`src/rtl/ldst_pkg.sv`:
```
// Shared types and default constants for the ld/ldi/st control sequencer.
package ldst_pkg;

    localparam int unsigned OPC_W_DEF = 5;

    localparam logic [OPC_W_DEF-1:0] DEF_OP_LD   = 5'b00000;
    localparam logic [OPC_W_DEF-1:0] DEF_OP_LDI  = 5'b00001;
    localparam logic [OPC_W_DEF-1:0] DEF_OP_ST   = 5'b00010;
    localparam logic [OPC_W_DEF-1:0] DEF_ALU_ADD = 5'b00011;

    typedef enum logic [3:0] {
        IDLE, T0, T1, T2, T3, T4, T5, T6, T7, DONE, ERR
    } state_t;

    typedef enum logic [1:0] {
        K_LD, K_LDI, K_ST
    } kind_t;

    // One-hot datapath/memory strobes plus status flags, registered together
    typedef struct packed {
        logic pc_out;
        logic inc_pc;
        logic pc_in;
        logic mar_in;
        logic mdr_in;
        logic mdr_out;
        logic ir_in;
        logic read;
        logic write;
        logic gra;
        logic grb;
        logic r_in;
        logic r_out;
        logic ba_out;
        logic c_out;
        logic y_in;
        logic zlow_in;
        logic zlow_out;
        logic busy;
        logic done;
        logic err;
    } strobe_t;

    // States that stall on mem_ready and are guarded by the timeout counter
    function automatic logic is_wait(state_t s, kind_t k);
        return (s == T1) || (s == T6 && k == K_LD) || (s == T7 && k == K_ST);
    endfunction

endpackage

```
`src/rtl/ldst_wait_timer.sv`:
```
// Loadable down-counter; expired is high once TMO wait cycles have been spent.
module ldst_wait_timer #(
    parameter int unsigned TMO = 16
) (
    input  logic clock,
    input  logic clear,
    input  logic load,
    input  logic dec,
    output logic expired
);

    localparam int unsigned CNT_W = (TMO > 1) ? $clog2(TMO) : 1;

    logic [CNT_W-1:0] cnt;

    // Loaded with TMO-1 so the TMO-th low cycle sees zero
    always_ff @(posedge clock or negedge clear) begin
        if (!clear) begin
            cnt <= '0;
        end else if (load) begin
            cnt <= CNT_W'(TMO - 1);
        end else if (dec && cnt != '0) begin
            cnt <= cnt - CNT_W'(1);
        end
    end

    assign expired = (cnt == '0);

endmodule

```
`src/rtl/ldst_sequencer.sv`:
```
// Moore control sequencer for ld/ldi/st with memory wait states and error state.
// Optional LDST_CYCCNT_EN adds cyc_cnt: busy cycles of the last completed instruction.
module ldst_sequencer
    import ldst_pkg::*;
#(
    parameter int unsigned      IR_W    = 32,
    parameter int unsigned      OPC_W   = OPC_W_DEF,
    parameter logic [OPC_W-1:0] OP_LD   = OPC_W'(DEF_OP_LD),
    parameter logic [OPC_W-1:0] OP_LDI  = OPC_W'(DEF_OP_LDI),
    parameter logic [OPC_W-1:0] OP_ST   = OPC_W'(DEF_OP_ST),
    parameter logic [OPC_W-1:0] ALU_ADD = OPC_W'(DEF_ALU_ADD),
    parameter int unsigned      MEM_TMO = 16
) (
    input  logic             clock,
    input  logic             clear,
    input  logic             start,
    input  logic [IR_W-1:0]  ir,
    input  logic             mem_ready,
    output logic             PCout,
    output logic             IncPC,
    output logic             PCin,
    output logic             MARin,
    output logic             MDRin,
    output logic             MDRout,
    output logic             IRin,
    output logic             Read,
    output logic             Write,
    output logic             Gra,
    output logic             Grb,
    output logic             Rin,
    output logic             Rout,
    output logic             BAout,
    output logic             Cout,
    output logic             Yin,
    output logic             ZLowIn,
    output logic             Zlowout,
    output logic [OPC_W-1:0] opcode,
    output logic             busy,
    output logic             done,
    output logic             err
`ifdef LDST_CYCCNT_EN
    ,
    output logic [15:0]      cyc_cnt
`endif
);

    state_t           state, state_nxt;
    kind_t            kind, kind_nxt;
    strobe_t          strb;
    logic [OPC_W-1:0] alu_op;
    logic [OPC_W-1:0] opc;
    logic             tmr_load, tmr_dec, tmr_exp;
    logic             unused_ir;

    assign opc       = ir[IR_W-1 -: OPC_W];
    assign unused_ir = ^ir[IR_W-OPC_W-1:0];

    // Strobe decode for a state; first marks the entry cycle of that state
    function automatic strobe_t decode(state_t s, kind_t k, logic first);
        strobe_t r;
        r      = '0;
        r.busy = (s != IDLE);
        case (s)
            T0: begin
                r.pc_out  = 1'b1;
                r.mar_in  = 1'b1;
                r.inc_pc  = 1'b1;
                r.zlow_in = 1'b1;
            end
            T1: begin
                r.zlow_out = 1'b1;
                r.pc_in    = first;
                r.read     = 1'b1;
                r.mdr_in   = 1'b1;
            end
            T2: begin
                r.mdr_out = 1'b1;
                r.ir_in   = 1'b1;
            end
            T3: begin
                r.grb    = 1'b1;
                r.ba_out = 1'b1;
                r.y_in   = 1'b1;
            end
            T4: begin
                r.c_out   = 1'b1;
                r.zlow_in = 1'b1;
            end
            T5: begin
                r.zlow_out = 1'b1;
                if (k == K_LDI) begin
                    r.gra  = 1'b1;
                    r.r_in = 1'b1;
                end else begin
                    r.mar_in = 1'b1;
                end
            end
            T6: begin
                r.mdr_in = 1'b1;
                if (k == K_ST) begin
                    r.gra   = 1'b1;
                    r.r_out = 1'b1;
                end else begin
                    r.read = 1'b1;
                end
            end
            T7: begin
                if (k == K_ST) begin
                    r.write = 1'b1;
                end else begin
                    r.mdr_out = 1'b1;
                    r.gra     = 1'b1;
                    r.r_in    = 1'b1;
                end
            end
            DONE:    r.done = 1'b1;
            ERR:     r.err  = 1'b1;
            default: ;
        endcase
        return r;
    endfunction

    // Next-state and opcode classification
    always_comb begin
        state_nxt = state;
        kind_nxt  = kind;
        case (state)
            IDLE: if (start) state_nxt = T0;
            T0:   state_nxt = T1;
            T1: begin
                if (mem_ready)    state_nxt = T2;
                else if (tmr_exp) state_nxt = ERR;
            end
            T2: state_nxt = T3;
            T3: begin
                if (opc == OP_LD) begin
                    kind_nxt  = K_LD;
                    state_nxt = T4;
                end else if (opc == OP_LDI) begin
                    kind_nxt  = K_LDI;
                    state_nxt = T4;
                end else if (opc == OP_ST) begin
                    kind_nxt  = K_ST;
                    state_nxt = T4;
                end else begin
                    state_nxt = ERR;
                end
            end
            T4: state_nxt = T5;
            T5: state_nxt = (kind == K_LDI) ? DONE : T6;
            T6: begin
                if (kind == K_ST || mem_ready) state_nxt = T7;
                else if (tmr_exp)              state_nxt = ERR;
            end
            T7: begin
                if (kind != K_ST || mem_ready) state_nxt = DONE;
                else if (tmr_exp)              state_nxt = ERR;
            end
            DONE:    state_nxt = IDLE;
            ERR:     if (start) state_nxt = IDLE;
            default: state_nxt = IDLE;
        endcase
    end

    assign tmr_load = is_wait(state_nxt, kind_nxt) && (state_nxt != state);
    assign tmr_dec  = is_wait(state, kind) && !mem_ready;

    ldst_wait_timer #(.TMO(MEM_TMO)) u_timer (
        .clock   (clock),
        .clear   (clear),
        .load    (tmr_load),
        .dec     (tmr_dec),
        .expired (tmr_exp)
    );

    // Outputs registered as the decode of the state being entered
    always_ff @(posedge clock or negedge clear) begin
        if (!clear) begin
            state  <= IDLE;
            kind   <= K_LD;
            strb   <= '0;
            alu_op <= '0;
        end else begin
            state  <= state_nxt;
            kind   <= kind_nxt;
            strb   <= decode(state_nxt, kind_nxt, state_nxt != state);
            alu_op <= (state_nxt == T4) ? ALU_ADD : '0;
        end
    end

    assign PCout   = strb.pc_out;
    assign IncPC   = strb.inc_pc;
    assign PCin    = strb.pc_in;
    assign MARin   = strb.mar_in;
    assign MDRin   = strb.mdr_in;
    assign MDRout  = strb.mdr_out;
    assign IRin    = strb.ir_in;
    assign Read    = strb.read;
    assign Write   = strb.write;
    assign Gra     = strb.gra;
    assign Grb     = strb.grb;
    assign Rin     = strb.r_in;
    assign Rout    = strb.r_out;
    assign BAout   = strb.ba_out;
    assign Cout    = strb.c_out;
    assign Yin     = strb.y_in;
    assign ZLowIn  = strb.zlow_in;
    assign Zlowout = strb.zlow_out;
    assign busy    = strb.busy;
    assign done    = strb.done;
    assign err     = strb.err;
    assign opcode  = alu_op;

`ifdef LDST_CYCCNT_EN
    logic [15:0] run_cnt;

    // Running busy-cycle count, published only when an instruction completes
    always_ff @(posedge clock or negedge clear) begin
        if (!clear) begin
            run_cnt <= '0;
            cyc_cnt <= '0;
        end else begin
            if (state == IDLE && start) begin
                run_cnt <= '0;
            end else if (state != IDLE && state != ERR && run_cnt != 16'hFFFF) begin
                run_cnt <= run_cnt + 16'd1;
            end
            if (state == DONE) begin
                cyc_cnt <= (run_cnt == 16'hFFFF) ? 16'hFFFF : run_cnt + 16'd1;
            end
        end
    end
`endif

endmodule

```
`config.mk`:
```
export PLATFORM = ihp-sg13g2
export DESIGN_NAME = ldst_sequencer
export DESIGN_NICKNAME = d
export VERILOG_FILES = /design/src/rtl/ldst_pkg.sv /design/src/rtl/ldst_wait_timer.sv /design/src/rtl/ldst_sequencer.sv
export SDC_FILE = /design/constraint.sdc
export NUM_CORES = 1
export LEC_CHECK = 0
export ABC_AREA = 1
export BUFFER_PORTS_ARGS = -buffer_cell sg13g2_buf_2
export CAP_MARGIN = 30
export CORE_MARGIN = 25
export CORE_UTILIZATION = 47
export CTS_BUF_LIST = sg13g2_buf_2 sg13g2_buf_4 sg13g2_buf_8
export DETAILED_ROUTE_END_ITERATION = 10
export PLACE_DENSITY = 0.85
export SYNTH_ARGS = -nofsm -noshare
export SYNTH_HDL_FRONTEND = slang
export SYNTH_HIERARCHICAL = 1
export SYNTH_SLANG_ARGS = --single-unit
```
`constraint.sdc`:
```
create_clock -name clock -period 1.9 [get_ports clock]
set_input_delay 0.38 -clock clock [delete_from_list [all_inputs] [get_ports clock]]
set_output_delay 0.38 -clock clock [all_outputs]
set_load 0.01 [all_outputs]
```
==> results.cfg <==
[status]
status = completed

[route]
final_antenna_net_count = 0
initialDrtViolationCount = 72
wire_per_inst_microns = 19.86
drt-total-wl_mm = 4.547
drt-metal2-wl_mm = 2.309
wl_metal4_microns = 38
remaining_drc_errors = 0
viasPerCell = 5.175
first_pass_iters = 4
wl_metal3_mm = 2.199
vias = 1185

[clock_network]
hold_buffers = 0
insertion_delay_ps = 190
cts_root_buf = buf_4
clock-sinks = 28
cts_tree = built
clkSlewWorstSetupHoldPaths_ps = 50
ctsResizeCount = 0
cts.path.max_buffers = 2
cts_setup_buffers = 0
h-tree-depth = 2
numCtsBuffers = 5

[global_route]
grt_pass1_vias = 1192
use_metal4_pct = 0
grt_max_degree = 9
grt_busiest_layer = Metal2
grt_pass1_wl_mm = 7.171
antenna_found_initial = 0
metal3_usage_pct = 6.921
use_metal2_pct = 9.666
grt_use_total_pct = 4.074
gr-total-overflow = 0

[synthesis]
synth.ff_latch_count = 28
synth_cell_types = 21
syn_area_sq_um = 2714
syn_area_per_cell_sq_um = 14.06
netlist_instances = 193
ys_warn_count = 4
ys_seq_area_share_pct = 50.53

[timing]
slew-limit-headroom_pct = 91.21
min_period_ps = 1728
fin_ws_ps = 172.1
hold_violations = 0
fin_crit_sh_pct = 90.94
drv_slew = 0
finalSetupViolations = 0
tightest_slew_ps = 220.5
fanout_violations = 0
tns_ps = 0
fmax_mhz = 578.7
rsz0062_at_grt = no
fin_skew_ps = 5.024

[setup_path]
criticalPathCategory = reg2reg
required_ps = 1980
path_common_cell = nor2_1
r2r-start = u_timer/cnt[0]
startpoint = u_timer/cnt[0]
slowest_stage = dfrbpq_1
crit_fanout = 6
crit_path_end_kind = flip-flop
crit_family = simple AND/OR/NAND/NOR gates
crit_path_start_kind = flip-flop
critical-path-max-stage-delay_ps = 210
critPathBufInv = 2
path_cells = nor2_2 -> nand3_1 -> inv_1 -> nor2_1 -> nor2_1 -> nor2_1 -> nor2_1 -> nand3_1 -> nor2_2 -> xnor2_1 -> nand2_1 -> nor2b_2 -> inv_1 -> nand3_1 -> nand2_1
cp_data_arrival_time_ps = 1810

[pwr]
pwr-share-seq_pct = 55.3
internal-power_mw = 1.456
p_leak_nw = 162.9
peakVddDrop_mv = 3.485
p_clk_share_pct = 10.0
combPwrFrac_pct = 34.7
swShare_pct = 29.33
p_sw_uw = 604.4
p_per_area_nw_per_um2 = 671.7

[place]
dpl.hpwl_mm = 3.896
dp_slack_ps = 165.4
io_buffer_count = 31
place_congestion = 0.5443

[flow_run]
drv_cap = 0

[floorplan]
coreArea_sq_um = 5412
num_rows = 19
tapCellCount = 0
die_y_microns = 126.0
num_io_pins = 62
start_util_pct = 50.15
die_w_microns = 126.0
die_area_sq_um = 15870

[final_layout]
final_common_cell = nand2_1
fin_nets = 267
antenna_cells = 0
drive_gt1_share_pct = 27.51
layout_common_cells = nand2_1 (37), buf_2 (31), dfrbpq_1 (28), inv_1 (28), nand3_1 (19)
area_growth_syn_to_layout_pct = 13.03
regArea_sq_um = 1372
multiInputGateArea_sq_um = 1081
largestRegisters = state (4), u_timer/cnt (4), kind (2)
n_fill_cell = 297

[hold_path]
worstHoldStart = u_timer/cnt[2]
hold_class = reg2reg
metrics by stage:
step	util (%)	instance area [sq um]	hold slack (ps)	total power, mW	cells
2_1_floorplan	-	2729	276.9	1.644	195
3_3_place_gp	55.21	2988	293.6	1.851	223
3_5_place_dp	55.21	2988	302.6	1.869	223
4_1_cts	56.55	3061	315.9	2.071	228
5_1_grt	56.69	3068	329.3	2.193	229
6_report	56.69	3068	309.1	2.061	229
power groups by stage:
stage	registers, mW	clock network (mW)	logic [mW]
after CTS	1.14	0.211	0.720
after global routing	1.15	0.228	0.813
after detailed placement	1.15	0	0.718
final	1.14	0.205	0.716
after floorplan	1.16	0	0.483
after global placement	1.15	0	0.704
worst paths after layout:
path | to | slack (ps) | cells past startpoint
worst max register to register | u_timer/cnt[1] | 170 | 15
worst min-delay path | u_timer/cnt[2] | 310 | 2
worst min register to register | u_timer/cnt[2] | 310 | 2
min in group asynchronous | u_timer/cnt[1] | 420 | 1
worst max-delay path | u_timer/cnt[1] | 170 | 15
max in group asynchronous | Yin | 1210 | 2
worst register-to-register path: stages (launching register included):
cell and delay [ps]:
dfrbpq_1 210, nor2_2 90, nand3_1 130, inv_1 90, nor2_1 60, nor2_1 70
nor2_1 80, nor2_1 70, nand3_1 120, nor2_2 150, xnor2_1 120, nand2_1 80
nor2b_2 100, inv_1 80, nand3_1 100, nand2_1 50
Yosys cell counts:
cell type / instances / area (sq um)
inv_4: 2 / 21.77
nand2b_1: 5 / 45.36
inv_2: 3 / 21.77
nor2_2: 12 / 130.6
buf_1: 8 / 58.06
nand3b_1: 1 / 12.70
nand4_1: 2 / 21.77
a21oi_1: 5 / 45.36
nand3_1: 19 / 172.4
dfrbpq_1: 28 / 1372
inv_1: 28 / 152.4
o21ai_1: 6 / 54.43
and2_1: 3 / 27.22
xnor2_1: 1 / 14.52
tielo: 1 / 7.258
nor2b_1: 4 / 36.29
nand2_1: 37 / 268.5
nand2_2: 8 / 87.09
nor2_1: 13 / 94.35
nor3_1: 5 / 45.36
nor2b_2: 2 / 25.40
layer usage:
layer | vias to the layer above | part of all wire (%)
Metal1 | 679 | -
Metal2 | 496 | 51
Metal3 | 10 | 48
Metal4 | 0 | 0.84
Metal5 | - | 0
layout make-up:
cell class	instances	area share, %
clock buffers	5	2.365
inverters	33	6.387
multi-input cells	123	35.25
flip-flops and latches	28	44.71
tie cells	3	0.7096
repair buffers	37	10.59
logic make-up (layout without fill, tap and decap cells):
logic type                after synthesis  in the layout  synth area share, %
and+or+nand+nor                       111            111                35.63
AOI/OAI and AO/OA                      11             11                3.676
other                                   1              3               0.2674
DFF                                    28             28                50.53
buffers and inverters                  41             75                9.358
xor gates and xnor gates                1              1               0.5348
Note: power is estimated with default switching activity, not from simulation.
